==> config.mk <==
export PLATFORM = ihp-sg13g2
export DESIGN_NAME = puck_engine_flat
export DESIGN_NICKNAME = d
export VERILOG_FILES = /design/src/rtl/puck_pkg.sv /design/src/rtl/puck_engine_if.sv /design/src/rtl/puck_hit_det.sv /design/src/rtl/puck_engine.sv /design/src/flat_wrapper.sv
export SDC_FILE = /design/constraint.sdc
export NUM_CORES = 1
export LEC_CHECK = 0
export ABC_CLOCK_PERIOD_IN_PS = 12530
export BUFFER_PORTS_ARGS = -buffer_cell sg13g2_buf_2
export CAP_MARGIN = 20
export CORE_MARGIN = 20
export CORE_UTILIZATION = 35
export CTS_BUF_LIST = sg13g2_buf_16
export CTS_CLUSTER_SIZE = 8
export DETAILED_ROUTE_END_ITERATION = 16
export REMOVE_ABC_BUFFERS = 1
export SLEW_MARGIN = 5
export SYNTH_ARGS = -nofsm -noshare
export SYNTH_HDL_FRONTEND = slang
export SYNTH_SLANG_ARGS = --single-unit
==> constraint.sdc <==
create_clock -name clk -period 12.53 [get_ports clk]
set_input_delay 1.8795 -clock clk [delete_from_list [all_inputs] [get_ports clk]]
set_output_delay 1.8795 -clock clk [all_outputs]
set_load 0.005 [all_outputs]
==> src/rtl/puck_pkg.sv <==
// Shared definitions for the puck engine: state encoding, coordinate width
// and the saturating velocity adder.
package puck_pkg;

  localparam int COORD_W = 10;

  localparam logic [1:0] ST_SERVE = 2'd0;
  localparam logic [1:0] ST_PLAY  = 2'd1;
  localparam logic [1:0] ST_GOAL  = 2'd2;

  // Signed add clipped to [-lim, +lim]; wide enough for any velocity plus kick.
  function automatic logic signed [15:0] sat_add(input logic signed [15:0] a,
                                                 input logic signed [15:0] b,
                                                 input logic signed [15:0] lim);
    logic signed [15:0] s;
    s = a + b;
    if (s > lim)       return lim;
    else if (s < -lim) return -lim;
    return s;
  endfunction

endpackage

==> src/rtl/puck_engine_if.sv <==
// Game-side bus of the puck engine: tick strobe and paddle positions in,
// puck position, state and event pulses out.
interface puck_engine_if
  import puck_pkg::*;
#(
  parameter int N_PAD = 2
);
  logic                       clk_cursor;
  logic [N_PAD*COORD_W-1:0]   pad_x;
  logic [N_PAD*COORD_W-1:0]   pad_y;
  logic [COORD_W-1:0]         dot_x;
  logic [COORD_W-1:0]         dot_y;
  logic [1:0]                 state;
  logic                       hit;
  logic [1:0]                 hit_idx;
  logic                       goal_left;
  logic                       goal_right;

  modport master (
    output clk_cursor, pad_x, pad_y,
    input  dot_x, dot_y, state, hit, hit_idx, goal_left, goal_right
  );

  modport slave (
    input  clk_cursor, pad_x, pad_y,
    output dot_x, dot_y, state, hit, hit_idx, goal_left, goal_right
  );
endinterface

==> src/rtl/puck_hit_det.sv <==
// Single-paddle contact detector: signed offsets from paddle to puck and a
// squared-distance compare against the contact threshold.
module puck_hit_det
  import puck_pkg::*;
#(
  parameter int HIT_R2 = 700
)(
  input  logic [COORD_W-1:0]        dot_x,
  input  logic [COORD_W-1:0]        dot_y,
  input  logic [COORD_W-1:0]        pad_x,
  input  logic [COORD_W-1:0]        pad_y,
  output logic                      hit,
  output logic signed [COORD_W:0]   dx,
  output logic signed [COORD_W:0]   dy
);
  localparam int SQ_W = 2*COORD_W + 2;
  localparam int D2_W = 2*COORD_W + 3;

  logic signed [SQ_W-1:0] dx_e, dy_e, dx2, dy2;
  logic [D2_W-1:0]        d2;

  assign dx   = $signed({1'b0, dot_x}) - $signed({1'b0, pad_x});
  assign dy   = $signed({1'b0, dot_y}) - $signed({1'b0, pad_y});
  assign dx_e = {{(SQ_W-COORD_W-1){dx[COORD_W]}}, dx};
  assign dy_e = {{(SQ_W-COORD_W-1){dy[COORD_W]}}, dy};
  assign dx2  = dx_e * dx_e;
  assign dy2  = dy_e * dy_e;
  assign d2   = {1'b0, dx2} + {1'b0, dy2};
  assign hit  = (d2 <= D2_W'(HIT_R2));

endmodule

==> src/rtl/puck_engine.sv <==
// Puck engine: moves one puck per game tick with paddle kicks, saturating
// velocity, wall reflection, goal detection and serve/goal hold states.
// Optional macro PUCK_FRICTION_EN: every 16th PLAY tick each non-zero
// velocity component steps one toward zero (after the kick, before the move).
module puck_engine
  import puck_pkg::*;
#(
  parameter int N_PAD       = 2,
  parameter int VEL_W       = 5,
  parameter int VMAX        = 7,
  parameter int X_LO        = 234,
  parameter int X_HI        = 694,
  parameter int Y_LO        = 111,
  parameter int Y_HI        = 431,
  parameter int GOAL_YLO    = 246,
  parameter int GOAL_YHI    = 296,
  parameter int CEN_X       = 464,
  parameter int CEN_Y       = 271,
  parameter int HIT_R2      = 700,
  parameter int HIT_SHIFT   = 1,
  parameter int SERVE_VX    = 3,
  parameter int SERVE_VY    = 1,
  parameter int SERVE_TICKS = 4,
  parameter int GOAL_TICKS  = 8
)(
  input logic           clk,
  input logic           clr,
  puck_engine_if.slave  bus
);
  localparam int CNT_W = 8;
  localparam int PW    = COORD_W + 2;

  localparam logic signed [PW-1:0]    XLO_S = PW'(X_LO);
  localparam logic signed [PW-1:0]    XHI_S = PW'(X_HI);
  localparam logic signed [PW-1:0]    YLO_S = PW'(Y_LO);
  localparam logic signed [PW-1:0]    YHI_S = PW'(Y_HI);
  localparam logic [COORD_W-1:0]      XLO_C = COORD_W'(X_LO);
  localparam logic [COORD_W-1:0]      XHI_C = COORD_W'(X_HI);
  localparam logic [COORD_W-1:0]      YLO_C = COORD_W'(Y_LO);
  localparam logic [COORD_W-1:0]      YHI_C = COORD_W'(Y_HI);
  localparam logic [COORD_W-1:0]      GYLO  = COORD_W'(GOAL_YLO);
  localparam logic [COORD_W-1:0]      GYHI  = COORD_W'(GOAL_YHI);
  localparam logic [COORD_W-1:0]      CEN_XC = COORD_W'(CEN_X);
  localparam logic [COORD_W-1:0]      CEN_YC = COORD_W'(CEN_Y);
  localparam logic signed [VEL_W-1:0] SVX   = VEL_W'(SERVE_VX);
  localparam logic signed [VEL_W-1:0] SVY   = VEL_W'(SERVE_VY);
  localparam logic signed [15:0]      VLIM  = 16'(VMAX);

  logic                      prev_q;
  logic [COORD_W-1:0]        dot_x_q, dot_x_d, dot_y_q, dot_y_d;
  logic signed [VEL_W-1:0]   vx_q, vx_d, vy_q, vy_d;
  logic [1:0]                state_q, state_d;
  logic                      srv_dir_q, srv_dir_d;   // 1: next serve goes -x
  logic [CNT_W-1:0]          cnt_q, cnt_d;
  logic                      hit_q, hit_d, goal_l_q, goal_l_d, goal_r_q, goal_r_d;
  logic [1:0]                hit_idx_q, hit_idx_d;
  logic                      tick;

  assign tick = bus.clk_cursor & ~prev_q;

  logic [N_PAD-1:0]          pad_hit;
  logic signed [COORD_W:0]   pad_dx [N_PAD];
  logic signed [COORD_W:0]   pad_dy [N_PAD];

  for (genvar g = 0; g < N_PAD; g++) begin : g_pad
    puck_hit_det #(.HIT_R2(HIT_R2)) u_det (
      .dot_x (dot_x_q),
      .dot_y (dot_y_q),
      .pad_x (bus.pad_x[COORD_W*g +: COORD_W]),
      .pad_y (bus.pad_y[COORD_W*g +: COORD_W]),
      .hit   (pad_hit[g]),
      .dx    (pad_dx[g]),
      .dy    (pad_dy[g])
    );
  end

  logic                    kick_any;
  logic [1:0]              kick_idx;
  logic signed [COORD_W:0] kick_dx, kick_dy;

  // Priority select: scanning downward leaves the lowest contacting index.
  always_comb begin
    kick_any = 1'b0;
    kick_idx = 2'd0;
    kick_dx  = '0;
    kick_dy  = '0;
    for (int i = N_PAD-1; i >= 0; i--) begin
      if (pad_hit[i]) begin
        kick_any = 1'b1;
        kick_idx = 2'(i);
        kick_dx  = pad_dx[i];
        kick_dy  = pad_dy[i];
      end
    end
  end

  logic signed [VEL_W-1:0] vx_k, vy_k, vx_n, vy_n, vx_neg, vy_neg;
  logic signed [PW-1:0]    nx, ny;

  // Kicked velocity, clipped to +/-VMAX.
  always_comb begin
    vx_k = vx_q;
    vy_k = vy_q;
    if (kick_any) begin
      vx_k = VEL_W'(sat_add(16'(vx_q), 16'(kick_dx >>> HIT_SHIFT), VLIM));
      vy_k = VEL_W'(sat_add(16'(vy_q), 16'(kick_dy >>> HIT_SHIFT), VLIM));
    end
  end

`ifdef PUCK_FRICTION_EN
  logic [3:0] fric_q, fric_d;
  logic       fric_now;
  assign fric_now = (fric_q == 4'hF);

  // Friction step on the 16th PLAY tick of each group.
  always_comb begin
    vx_n = vx_k;
    vy_n = vy_k;
    if (fric_now) begin
      if (vx_k > 0)      vx_n = vx_k - VEL_W'(1);
      else if (vx_k < 0) vx_n = vx_k + VEL_W'(1);
      if (vy_k > 0)      vy_n = vy_k - VEL_W'(1);
      else if (vy_k < 0) vy_n = vy_k + VEL_W'(1);
    end
  end

  // Friction tick counter: held at zero while serving, counts PLAY ticks.
  always_comb begin
    fric_d = fric_q;
    if (state_q == ST_SERVE)                fric_d = '0;
    else if (state_q == ST_PLAY && tick)    fric_d = fric_q + 1'b1;
  end

  // Friction counter register.
  always_ff @(posedge clk or posedge clr) begin
    if (clr) fric_q <= '0;
    else     fric_q <= fric_d;
  end
`else
  assign vx_n = vx_k;
  assign vy_n = vy_k;
`endif

  assign vx_neg = -vx_n;
  assign vy_neg = -vy_n;
  assign nx     = $signed({2'b00, dot_x_q}) + PW'(vx_n);
  assign ny     = $signed({2'b00, dot_y_q}) + PW'(vy_n);

  logic in_mouth;
  assign in_mouth = (dot_y_q >= GYLO) && (dot_y_q <= GYHI);

  // Serve/play/goal state machine and per-tick motion update.
  always_comb begin
    dot_x_d   = dot_x_q;
    dot_y_d   = dot_y_q;
    vx_d      = vx_q;
    vy_d      = vy_q;
    state_d   = state_q;
    srv_dir_d = srv_dir_q;
    cnt_d     = cnt_q;
    hit_d     = 1'b0;
    hit_idx_d = hit_idx_q;
    goal_l_d  = 1'b0;
    goal_r_d  = 1'b0;
    case (state_q)
      ST_SERVE: begin
        dot_x_d = CEN_XC;
        dot_y_d = CEN_YC;
        vx_d    = '0;
        vy_d    = '0;
        if (tick) begin
          if (cnt_q == CNT_W'(SERVE_TICKS-1)) begin
            state_d = ST_PLAY;
            cnt_d   = '0;
            vx_d    = srv_dir_q ? -SVX : SVX;
            vy_d    = SVY;
          end else begin
            cnt_d = cnt_q + 1'b1;
          end
        end
      end
      ST_PLAY: begin
        if (tick) begin
          hit_d = kick_any;
          if (kick_any) hit_idx_d = kick_idx;
          vx_d    = vx_n;
          vy_d    = vy_n;
          dot_x_d = nx[COORD_W-1:0];
          dot_y_d = ny[COORD_W-1:0];
          if (nx < XLO_S && in_mouth) begin
            goal_l_d  = 1'b1;
            dot_x_d   = XLO_C;
            dot_y_d   = dot_y_q;
            vx_d      = '0;
            vy_d      = '0;
            state_d   = ST_GOAL;
            cnt_d     = '0;
            srv_dir_d = 1'b1;
          end else if (nx > XHI_S && in_mouth) begin
            goal_r_d  = 1'b1;
            dot_x_d   = XHI_C;
            dot_y_d   = dot_y_q;
            vx_d      = '0;
            vy_d      = '0;
            state_d   = ST_GOAL;
            cnt_d     = '0;
            srv_dir_d = 1'b0;
          end else begin
            if (nx < XLO_S) begin
              dot_x_d = XLO_C;
              vx_d    = vx_neg;
            end else if (nx > XHI_S) begin
              dot_x_d = XHI_C;
              vx_d    = vx_neg;
            end
            if (ny < YLO_S) begin
              dot_y_d = YLO_C;
              vy_d    = vy_neg;
            end else if (ny > YHI_S) begin
              dot_y_d = YHI_C;
              vy_d    = vy_neg;
            end
          end
        end
      end
      ST_GOAL: begin
        vx_d = '0;
        vy_d = '0;
        if (tick) begin
          if (cnt_q == CNT_W'(GOAL_TICKS-1)) begin
            state_d = ST_SERVE;
            cnt_d   = '0;
            dot_x_d = CEN_XC;
            dot_y_d = CEN_YC;
          end else begin
            cnt_d = cnt_q + 1'b1;
          end
        end
      end
      default: begin
        state_d = ST_SERVE;
        cnt_d   = '0;
      end
    endcase
  end

  // State registers with asynchronous clear to the serve position.
  always_ff @(posedge clk or posedge clr) begin
    if (clr) begin
      prev_q    <= 1'b0;
      dot_x_q   <= CEN_XC;
      dot_y_q   <= CEN_YC;
      vx_q      <= '0;
      vy_q      <= '0;
      state_q   <= ST_SERVE;
      srv_dir_q <= 1'b0;
      cnt_q     <= '0;
      hit_q     <= 1'b0;
      hit_idx_q <= 2'd0;
      goal_l_q  <= 1'b0;
      goal_r_q  <= 1'b0;
    end else begin
      prev_q    <= bus.clk_cursor;
      dot_x_q   <= dot_x_d;
      dot_y_q   <= dot_y_d;
      vx_q      <= vx_d;
      vy_q      <= vy_d;
      state_q   <= state_d;
      srv_dir_q <= srv_dir_d;
      cnt_q     <= cnt_d;
      hit_q     <= hit_d;
      hit_idx_q <= hit_idx_d;
      goal_l_q  <= goal_l_d;
      goal_r_q  <= goal_r_d;
    end
  end

  assign bus.dot_x      = dot_x_q;
  assign bus.dot_y      = dot_y_q;
  assign bus.state      = state_q;
  assign bus.hit        = hit_q;
  assign bus.hit_idx    = hit_idx_q;
  assign bus.goal_left  = goal_l_q;
  assign bus.goal_right = goal_r_q;

endmodule

==> src/flat_wrapper.sv <==
// flat-port wrapper written by rule: the top's interface ports become plain ports
module puck_engine_flat import puck_pkg::*;
#(
  parameter int N_PAD       = 2,
  parameter int VEL_W       = 5,
  parameter int VMAX        = 7,
  parameter int X_LO        = 234,
  parameter int X_HI        = 694,
  parameter int Y_LO        = 111,
  parameter int Y_HI        = 431,
  parameter int GOAL_YLO    = 246,
  parameter int GOAL_YHI    = 296,
  parameter int CEN_X       = 464,
  parameter int CEN_Y       = 271,
  parameter int HIT_R2      = 700,
  parameter int HIT_SHIFT   = 1,
  parameter int SERVE_VX    = 3,
  parameter int SERVE_VY    = 1,
  parameter int SERVE_TICKS = 4,
  parameter int GOAL_TICKS  = 8
)
  (clk, clr, bus_clk_cursor, bus_pad_x, bus_pad_y, bus_dot_x, bus_dot_y, bus_state, bus_hit, bus_hit_idx, bus_goal_left, bus_goal_right);
  puck_engine_if #(.N_PAD(N_PAD)) bus_i ();
  input logic clk;
  input logic clr;
  input wire logic [$bits(bus_i.clk_cursor)-1:0] bus_clk_cursor;
  input wire logic [$bits(bus_i.pad_x)-1:0] bus_pad_x;
  input wire logic [$bits(bus_i.pad_y)-1:0] bus_pad_y;
  output wire logic [$bits(bus_i.dot_x)-1:0] bus_dot_x;
  output wire logic [$bits(bus_i.dot_y)-1:0] bus_dot_y;
  output wire logic [$bits(bus_i.state)-1:0] bus_state;
  output wire logic [$bits(bus_i.hit)-1:0] bus_hit;
  output wire logic [$bits(bus_i.hit_idx)-1:0] bus_hit_idx;
  output wire logic [$bits(bus_i.goal_left)-1:0] bus_goal_left;
  output wire logic [$bits(bus_i.goal_right)-1:0] bus_goal_right;
  assign bus_i.clk_cursor = bus_clk_cursor;
  assign bus_i.pad_x = bus_pad_x;
  assign bus_i.pad_y = bus_pad_y;
  assign bus_dot_x = bus_i.dot_x;
  assign bus_dot_y = bus_i.dot_y;
  assign bus_state = bus_i.state;
  assign bus_hit = bus_i.hit;
  assign bus_hit_idx = bus_i.hit_idx;
  assign bus_goal_left = bus_i.goal_left;
  assign bus_goal_right = bus_i.goal_right;
  puck_engine #(.N_PAD(N_PAD), .VEL_W(VEL_W), .VMAX(VMAX), .X_LO(X_LO), .X_HI(X_HI), .Y_LO(Y_LO), .Y_HI(Y_HI), .GOAL_YLO(GOAL_YLO), .GOAL_YHI(GOAL_YHI), .CEN_X(CEN_X), .CEN_Y(CEN_Y), .HIT_R2(HIT_R2), .HIT_SHIFT(HIT_SHIFT), .SERVE_VX(SERVE_VX), .SERVE_VY(SERVE_VY), .SERVE_TICKS(SERVE_TICKS), .GOAL_TICKS(GOAL_TICKS)) u_core (.clk(clk), .clr(clr), .bus(bus_i));
endmodule
==> flow_summary.yaml, run 1 <==
cts:
  cts.sinks: 45
  cts_buffer_depth: 2
  clk_pin_slew_ns: 0.02
  root_buffer: "buf_16"
  hold_buffers: 0
  worst_skew_pair.late_latency_ns: 0.16
  htreeDepth: 3
  cts_buffers: 9
  cts_tree: "built"
placement:
  portBuffers: 67
  dp_hpwl_mm: 152
  dp.cells: 6156
  gp_congestion: 0.564
worst_setup_path:
  path_max_fanout: 8
  crit_family: "compound AO/OA/AOI/OAI gates"
  critPathMostFrequentCell: "a221oi_1"
  slowest_stage: "o21ai_1"
  worst-path-buf-inv: 5
  slowest_delay_ns: 0.43
  arrival_ns: 11.59
  regToRegSetupSlack_ns: 2.23
  cp.required_ns: 12.57
  cp-start-kind: "input pin"
  crit_path_end_kind: "flop"
  r2r-start: "u_core.bus.dot_x[0]"
  crit_type: "in2reg"
  r2r_cells: 51
  r2r-end: "u_core.bus.dot_y[7]"
pwr:
  p_int_mw: 1.82
  comb_power_share: 0.911
  p_sw_frac: 0.557
  ir_drop_mv: 7.35
  seqPwrFrac: 0.050
  power_switching_mw: 2.30
  power_density_mw_per_mm2: 65.1
  clkPwrFrac: 0.038
  power.leakage_nw: 8360
yosys:
  synth_seq_area_share: 0.0319
  synth_cell_type_count: 44
  syn_area_mm2: 0.0691
  syn_avg_cell_area_um2: 10.4
  ys_seq_elements: 45
  synthCells: 6662
  yosys_warnings: 1
sta:
  rsz0062_at_grt: "false"
  slew_headroom: 0.728
  fin_worst_skew_ns: 0.00534
  fin_setup_tns_ns: 0
  finalSetupViolCount: 0
  max_freq_mhz: 86.6
  hold_viol_final: 0
  period_needed_ns: 11.55
  post-route-period-util: 0.922
  drv_slew: 0
  drv_fanout: 0
  worst_slew_pin_slew_ns: 0.681
floorplanning:
  initial_core_util: 0.355
  n_tap_cell: 0
  rows: 116
  die_h_um: 484
  die_w_um: 484
  die_area_mm2: 0.235
  core_area_mm2: 0.195
  io_pins: 70
drt:
  ant_nets: 0
  routed-wl-metal4_mm: 17.8
  first_iter_violations: 4934
  dr.pass1.iters: 7
  drc: 0
  highest_layer: "Metal5"
  drt-total-wl_mm: 182
  wl_metal3_mm: 82.2
  wl_per_cell_um: 29.4
  route.vias.total: 46800
  routed_via_density: 7.58
  metal2Wirelength_mm: 80.0
global_routing:
  grt_overflow: 0
  grt_pass1_wl_mm: 279
  grt_pass1_vias: 42700
  grt_usage: 0.0944
  antenna_found_initial: 3
  grt_max_degree: 9
flow_run:
  cap_violations: 0
finish:
  fin_nets: 6215
  areaGrowthSynthToFinish_pct: -8.19
  fin_cells: 6173
  diodes: 0
  layout-drive-gt1-share: 0.0280
  fillCellCount: 13500
hold_path:
  min-delay-path-class: "reg2reg"
  min_delay_path_depth: 2
  min_to: "u_core.bus.hit_idx[0]"
  min-delay-start: "u_core.bus.hit_idx[0]"
outcome:
  outcome: "complete, no violations"
==> synth_stat cells, drive strengths merged <==
master / number / share of area
a21o: 232 / 0.043
a21oi: 545 / 0.073
a221oi: 218 / 0.046
a22oi: 172 / 0.027
and2: 145 / 0.019
and3: 75 / 0.014
and4: 51 / 0.011
buf: 1036 / 0.15
dfrbpq: 45 / 0.032
inv: 134 / 0.011
mux2: 144 / 0.038
mux4: 1 / 0.00055
nand2: 629 / 0.066
nand2b: 125 / 0.017
nand3: 306 / 0.040
nand3b: 49 / 0.0090
nand4: 170 / 0.027
nor2: 668 / 0.071
nor2b: 81 / 0.011
nor3: 267 / 0.037
nor4: 134 / 0.023
o21ai: 657 / 0.086
or2: 103 / 0.014
or3: 74 / 0.014
or4: 43 / 0.0090
tielo: 1 / 0.00011
xnor2: 426 / 0.089
xor2: 131 / 0.028
==> layout make-up <==
class,instances,area [um2],area share
clock inverter,3,16.3,0.000257
timing repair buffer,534,4030,0.0635
clock buffer,9,408,0.00643
tie,2,14.5,0.000229
inverter,134,744,0.0117
sequential,45,2200,0.0347
multi-input combinational,5446,56000,0.883
==> stage by stage <==
step | cell area (um2) | worst slack (ns) | power, mW | utilization | hold slack (ns)
2_1_floorplan | 59000 | 1.23 | 3.18 | - | 0.269
3_3_place_gp | 63000 | 0.812 | 3.84 | 0.323 | 0.308
3_5_place_dp | 63000 | 0.536 | 3.93 | 0.323 | 0.303
4_1_cts | 63400 | 0.668 | 4.10 | 0.326 | 0.310
5_1_grt | 63500 | 0.0503 | 4.54 | 0.326 | 0.338
6_report | 63500 | 0.983 | 4.13 | 0.326 | 0.314
==> cells by family (layout without fill, tap and decap cells) <==
| family | after synthesis | count (layout) | share of synthesized area |
|---|---|---|---|
| AOI/OAI and AO/OA | 1824 | 1824 | 0.275 |
| xor gates and xnor gates | 557 | 557 | 0.117 |
| muxes | 145 | 145 | 0.0384 |
| buffers and inverters | 1170 | 680 | 0.157 |
| and+or+nand+nor | 2920 | 2920 | 0.380 |
| other | 1 | 2 | 0.000105 |
| DFF | 45 | 45 | 0.0319 |
==> layer usage <==
metal   up-vias  track usage
Metal5        -      0.00142
Metal3     3057        0.156
Metal1    22200            -
Metal4      159      0.00618
Metal2    21400        0.220
==> worst max path at each step <==
stage	slack, ns	from	endpoint	cells after the start
floorplan	1.23	bus_pad_x[0]	u_core.bus.dot_y[7]	45
global placement	0.81	bus_pad_x[0]	u_core.bus.dot_y[7]	48
detailed placement	0.54	bus_pad_x[10]	u_core.bus.dot_y[7]	51
CTS	0.67	bus_pad_x[10]	u_core.bus.dot_y[7]	51
global route	0.05	bus_pad_x[10]	u_core.bus.dot_y[7]	51
finish	0.98	bus_pad_x[0]	u_core.bus.dot_y[7]	50
==> power by group through the flow <==
stage          clock network (mW)  logic, mW  registers (mW)
4_1_cts                     0.152       3.74           0.208
5_1_grt                     0.158       4.17           0.209
6_report                    0.158       3.77           0.208
3_3_place_gp                    0       3.63           0.209
2_1_floorplan                   0       2.97           0.208
3_5_place_dp                    0       3.72           0.210
==> placed cells by master (no fill, tap or decap), types with 71 or more instances in the layout <==
cell / count
mux2_1: 144
and2_1: 145
o21ai_1: 657
xor2_1: 131
nor4_1: 121
nor2b_1: 79
buf_1: 461
a22oi_1: 172
or2_1: 101
nor3_1: 245
a221oi_1: 218
nand3_1: 306
a21o_1: 231
nand2_1: 623
xnor2_1: 426
buf_2: 71
and3_1: 73
a21oi_1: 522
inv_1: 129
nor2_1: 659
or3_1: 73
nand4_1: 170
nand2b_1: 123
==> worst register-to-register path: cells and delay by family (launching register included) <==
family | cells | stage delay (ns)
AO/OA/AOI/OAI | 19 | 4.30
multiplexers | 3 | 0.57
XOR/XNOR | 6 | 1.08
AND/OR/NAND/NOR | 17 | 2.81
flip-flops | 1 | 0.34
buffers and inverters | 6 | 1.11
==> flip-flops by register name, summed over array words and instances, names as in the netlist <==
signal,cells
u_core.bus.dot_x,10
u_core.bus.dot_y,9
u_core.cnt_q,8
u_core.vx_q,5
u_core.vy_q,5
u_core.bus.state,2
u_core.bus.goal_left,1
u_core.bus.goal_right,1
u_core.bus.hit,1
u_core.bus.hit_idx,1
u_core.prev_q,1
u_core.srv_dir_q,1
==> repair_timing <==
item	4_1_cts	5_1_grt
endpoints found under the hold margin	0	0
setup endpoints to repair	0	33
setup buffers	0	5
resized for setup	0	2
Note: power is estimated with default switching activity, not from simulation.
==> inputs of run 2 (changes only) <==
- CORE_MARGIN: 20 -> not set
- CTS_CLUSTER_SIZE: 8 -> not set
==> run 2 against run 1 <==
  * The run now ends with fanout limit unresolved
  * Setup slack lost 0.21 ns
  * Sequential cell count stayed put
  * Register-to-register slack got worse by 0.18 ns
  * First-iteration DRC count fell by 3.0%
  * Sequential power hardly changed
  * Global-route usage increased by 0.27 points
  * Clock skew grew 0.00066 ns
  * Combinational power hardly changed
  * Fmax shrank 1.8%
  * Critical path type unchanged
  * Largest power group unchanged
  * Highest routed layer unchanged
==> flow_summary.yaml, run 2 (same netlist as run 1, synthesis figures left out) <==
cts:
  postCtsSetupRepairBufs: 0
  worst_skew_pair.late_latency_ns: 0.16
  cts_buffers: 9
  postCtsResizedCells: 0
  cts_tree: "built"
  root_buffer: "buf_16"
  htreeDepth: 3
  hold_buffers: 0
  cts_buffer_depth: 2
  cts.sinks: 45
  clk_pin_slew_ns: 0.02
drt:
  wl_metal3_mm: 83.6
  ant_nets: 0
  dr.pass1.iters: 5
  routed_via_density: 7.59
  highest_layer: "Metal5"
  drt-total-wl_mm: 182
  routed-wl-metal4_mm: 17.3
  metal2Wirelength_mm: 79.6
  route.vias.total: 46900
  first_iter_violations: 4784
  wl_per_cell_um: 29.4
  drc: 0
floorplanning:
  n_tap_cell: 0
  rows: 117
  io_pins: 70
  core_area_mm2: 0.196
  die_w_um: 479
  initial_core_util: 0.352
  die_h_um: 479
  die_area_mm2: 0.230
finish:
  fillCellCount: 13700
  layout-drive-gt1-share: 0.0272
  fin_nets: 6214
  final_common_cell: "nor2_1"
  regArea_mm2: 0.00220
  areaGrowthSynthToFinish_pct: -8.16
  postLayoutCoreUtil: 0.323
  multi_input_area_mm2: 0.0560
  final_cell_mix: "nor2_1, o21ai_1, nand2_1"
  largest_register_ffs: 10
pwr:
  power_density_mw_per_mm2: 64.9
  power.leakage_nw: 8440
  ir_drop_mv: 6.50
worst_setup_path:
  cp-start-kind: "input pin"
  crit_type: "in2reg"
  slowest_delay_ns: 0.49
  slowest_stage: "nor3_1"
  worst-path-buf-inv: 6
  arrival_ns: 11.80
  cp.required_ns: 12.57
  path_max_fanout: 8
  crit_path_end_kind: "flop"
  cp.depth: 52
  crit_family: "compound AO/OA/AOI/OAI gates"
  critPathMostFrequentCell: "a221oi_1"
  r2r_cells: 50
placement:
  gp_congestion: 0.554
  pre_cts_ws_ns: 0.588
  dp_hpwl_mm: 151
  portBuffers: 67
outcome:
  outcome: "finished with violations"
  violations: "fanout limit"
sta:
  finalSetupViolCount: 0
  max_freq_mhz: 85.1
  hold_viol_final: 0
  fin_worst_skew_ns: 0.00601
  drv_slew: 0
  post-route-period-util: 0.938
  slew_headroom: 0.714
  drv_fanout: 1
  period_needed_ns: 11.76
  worst_slew_pin_slew_ns: 0.717
  fin_worst_hold_slack_ns: 0.333
  fin_ws_ns: 0.774
flow_run:
  cap_violations: 0
global_routing:
  grt_pass1_vias: 42600
  antenna_found_initial: 10
  grt_pass1_wl_mm: 279
  grt_max_degree: 9
  grt_overflow: 0
  grt_usage: 0.0971
hold_path:
  min_delay_path_depth: 2
  min-delay-path-class: "reg2reg"
run 2: cell count changes in the layout (fill, tap and decap cells not counted), sizes merged:
cell,previous run,this run
antennanp,0,9
buf,543,542
run 2: area by class of cell:
type,instances,area share
flip-flops and latches,45,0.0347
repair buffers,533,0.0632
clock inverters,3,0.000257
clock buffers,9,0.00643
multi-input cells,5446,0.883
inverters,134,0.0117
diodes,9,0.000772
tie cells,2,0.000229
run 2: report_power, final:
group          switching, mW  total (mW)  internal (mW)
Sequential           0.00617       0.208          0.202
Clock                 0.0447       0.157          0.105
Combinational           2.24        3.76           1.51
run 2: per-layer routing:
metal,vias to the layer above,global-route usage
Metal5,-,0.00133
Metal2,21700,0.223
Metal1,22200,-
Metal3,2917,0.162
Metal4,137,0.00757
run 2: stage by stage:
step / instances / instance area, um2 / setup TNS [ns] / power (mW)
3_5_place_dp: 6155 / 63000 / 0 / 3.89
5_1_grt: 6181 / 63500 / -0.00676 / 4.51
3_3_place_gp: 6155 / 63000 / 0 / 3.80
6_report: 6181 / 63500 / 0 / 4.12
2_1_floorplan: 5627 / 59000 / 0 / 3.18
4_1_cts: 6167 / 63400 / 0 / 4.07
run 2: worst reg2reg max path, delay by kind of cell, from the launching register on:
| family | cells | stage delay, ns |
|---|---|---|
| simple gates | 23 | 4.20 |
| compound gates | 17 | 3.79 |
| buf+inv | 4 | 0.84 |
| mux | 3 | 0.67 |
| xor+xnor | 3 | 0.50 |
| flops | 1 | 0.35 |
run 2: worst paths after layout:
check,start,slack [ns],endpoint
max in group asynchronous,clr,10.03,u_core.vx_q[0]
setup / recovery,bus_pad_x[0],0.77,u_core.bus.dot_y[7]
hold / removal,u_core.srv_dir_q,0.33,u_core.srv_dir_q
min in group asynchronous,clr,2.00,u_core.bus.goal_right
hold reg to reg,u_core.srv_dir_q,0.33,u_core.srv_dir_q
setup reg to reg,u_core.bus.dot_x[1],2.05,u_core.bus.dot_y[7]
==> inputs of run 3 (changes only) <==
- PLACE_DENSITY_LB_ADDON: not set -> 0.15
- SETUP_SLACK_MARGIN: not set -> 0.02
==> run 3 against run 2 <==
  * The run now ends clean
  * Clock power about the same
  * Count of clock-buffer cells in the layout unchanged
  * Worst hold slack got worse by 0.0058 ns
==> flow_summary.yaml, run 3 (same netlist as run 1, synthesis figures left out) <==
drt:
  routed_via_density: 7.35
  routed-wl-metal4_mm: 11.0
  wl_metal3_mm: 96.6
  drt-total-wl_mm: 200
  wl_per_cell_um: 32.2
  dr.pass1.iters: 5
  first_iter_violations: 3359
  route.vias.total: 45600
  metal2Wirelength_mm: 91.2
  drc: 0
  ant_nets: 0
worst_setup_path:
  cp-start-kind: "input pin"
  worst-path-buf-inv: 7
  critPathMostFrequentCell: "a221oi_1"
  crit_path_end_kind: "flop"
  arrival_ns: 11.68
  slowest_delay_ns: 0.45
  path_max_fanout: 8
  r2r-start: "u_core.bus.dot_y[0]"
  crit_family: "compound AO/OA/AOI/OAI gates"
  crit_type: "in2reg"
  crit_start: "bus_pad_x[10]"
  cp.required_ns: 12.57
  slowest_stage: "a221oi_1"
global_routing:
  antenna_found_initial: 2
  grt_usage: 0.108
  grt_max_degree: 9
  grt_pass1_vias: 43600
  grt_pass1_wl_mm: 301
  grt_overflow: 0
cts:
  root_buffer: "buf_16"
  cts_buffers: 9
  htreeDepth: 3
  clk_pin_slew_ns: 0.02
  hold_buffers: 0
  cts_tree: "built"
  cts_buffer_depth: 2
  worst_skew_pair.late_latency_ns: 0.16
  cts.sinks: 45
sta:
  hold_viol_final: 0
  fin_setup_tns_ns: 0
  fin_worst_skew_ns: 0.00287
  slew_headroom: 0.696
  finalSetupViolCount: 0
  drv_fanout: 0
  period_needed_ns: 11.64
  worst_slew_pin_slew_ns: 0.762
  max_freq_mhz: 85.9
  fin_worst_hold_slack_ns: 0.327
  rsz0062_at_grt: "false"
  fin_ws_ns: 0.892
  post-route-period-util: 0.929
  drv_slew: 0
outcome:
  outcome: "complete, no violations"
flow_run:
  cap_violations: 0
finish:
  fin_nets: 6245
  areaGrowthSynthToFinish_pct: -7.89
  finalInstanceArea_mm2: 0.0637
  postLayoutCoreUtil: 0.324
  final_common_cell: "nor2_1"
  final_cell_mix: "nor2_1, o21ai_1, nand2_1"
  largest_register_ffs: 10
  layout-drive-gt1-share: 0.0276
floorplanning:
  die_w_um: 479
  core_area_mm2: 0.196
  io_pins: 70
  die_area_mm2: 0.230
  initial_core_util: 0.352
  n_tap_cell: 0
  die_h_um: 479
  rows: 117
placement:
  dp_hpwl_mm: 169
  postPlaceCellArea_mm2: 0.0632
  gp_congestion: 0.527
  portBuffers: 67
  pre_cts_ws_ns: 0.759
pwr:
  ir_drop_mv: 9.91
  power_density_mw_per_mm2: 65.6
  power.leakage_nw: 8380
hold_path:
  min-delay-path-class: "reg2reg"
  min-delay-start: "u_core.srv_dir_q"
## run 3: changes by cell type in the layout (fill, tap and decap cells not counted)
cell	before	now
antennanp	9	1
buf_1	463	492
buf_2	69	71
nor3_1	247	246
nor3_2	20	21
## run 3: path summary, 6_finish.rpt
check	slack [ns]	end	depth (start not counted)
max	0.89	u_core.bus.dot_y[7]	52
min	0.33	u_core.srv_dir_q	2
max reg2reg	2.24	u_core.bus.dot_y[7]	54
min reg2reg	0.33	u_core.srv_dir_q	2
max in group asynchronous	9.71	u_core.bus.dot_x[9]	5
min in group asynchronous	2.06	u_core.vx_q[1]	2
## run 3: tightest hold or removal path, cell delays in order, from the launching register on
cell and delay (ns):
dfrbpq_1 0.19, o21ai_1 0.05, nand2b_1 0.05
## run 3: per-layer routing
metal,global-route usage,up-vias,part of all wire
Metal2,0.241,21700,0.46
Metal5,0.00154,-,0.0054
Metal1,-,22200,-
Metal4,0.00341,57,0.055
Metal3,0.190,1676,0.48
## run 3: where the power goes
group,switching [mW],internal (mW)
sequential,0.00643,0.202
combinational,2.29,1.52
clock,0.0458,0.105
total,2.34,1.82
## run 3: layout make-up
type	instances	area (um2)
Timing Repair Buffer	564	4240
Tie cell	2	14.5
Inverter	134	744
Sequential cell	45	2200
Multi-Input combinational cell	5446	56000
Clock inverter	3	16.3
Clock buffer	9	408
Antenna cell	1	5.44
Fill cell	13900	133000
## run 3: per-stage QoR
| stage | power (mW) | instances |
|---|---|---|
| after floorplan | 3.18 | 5627 |
| after global placement | 3.97 | 6184 |
| after detailed placement | 3.98 | 6184 |
| after CTS | 4.15 | 6196 |
| after global routing | 4.61 | 6204 |
| final | 4.17 | 6204 |
## run 3: repair_timing
action,in CTS,in global routing
gates resized for setup,0,1
setup buffers,0,7
endpoints found under the setup margin,0,23
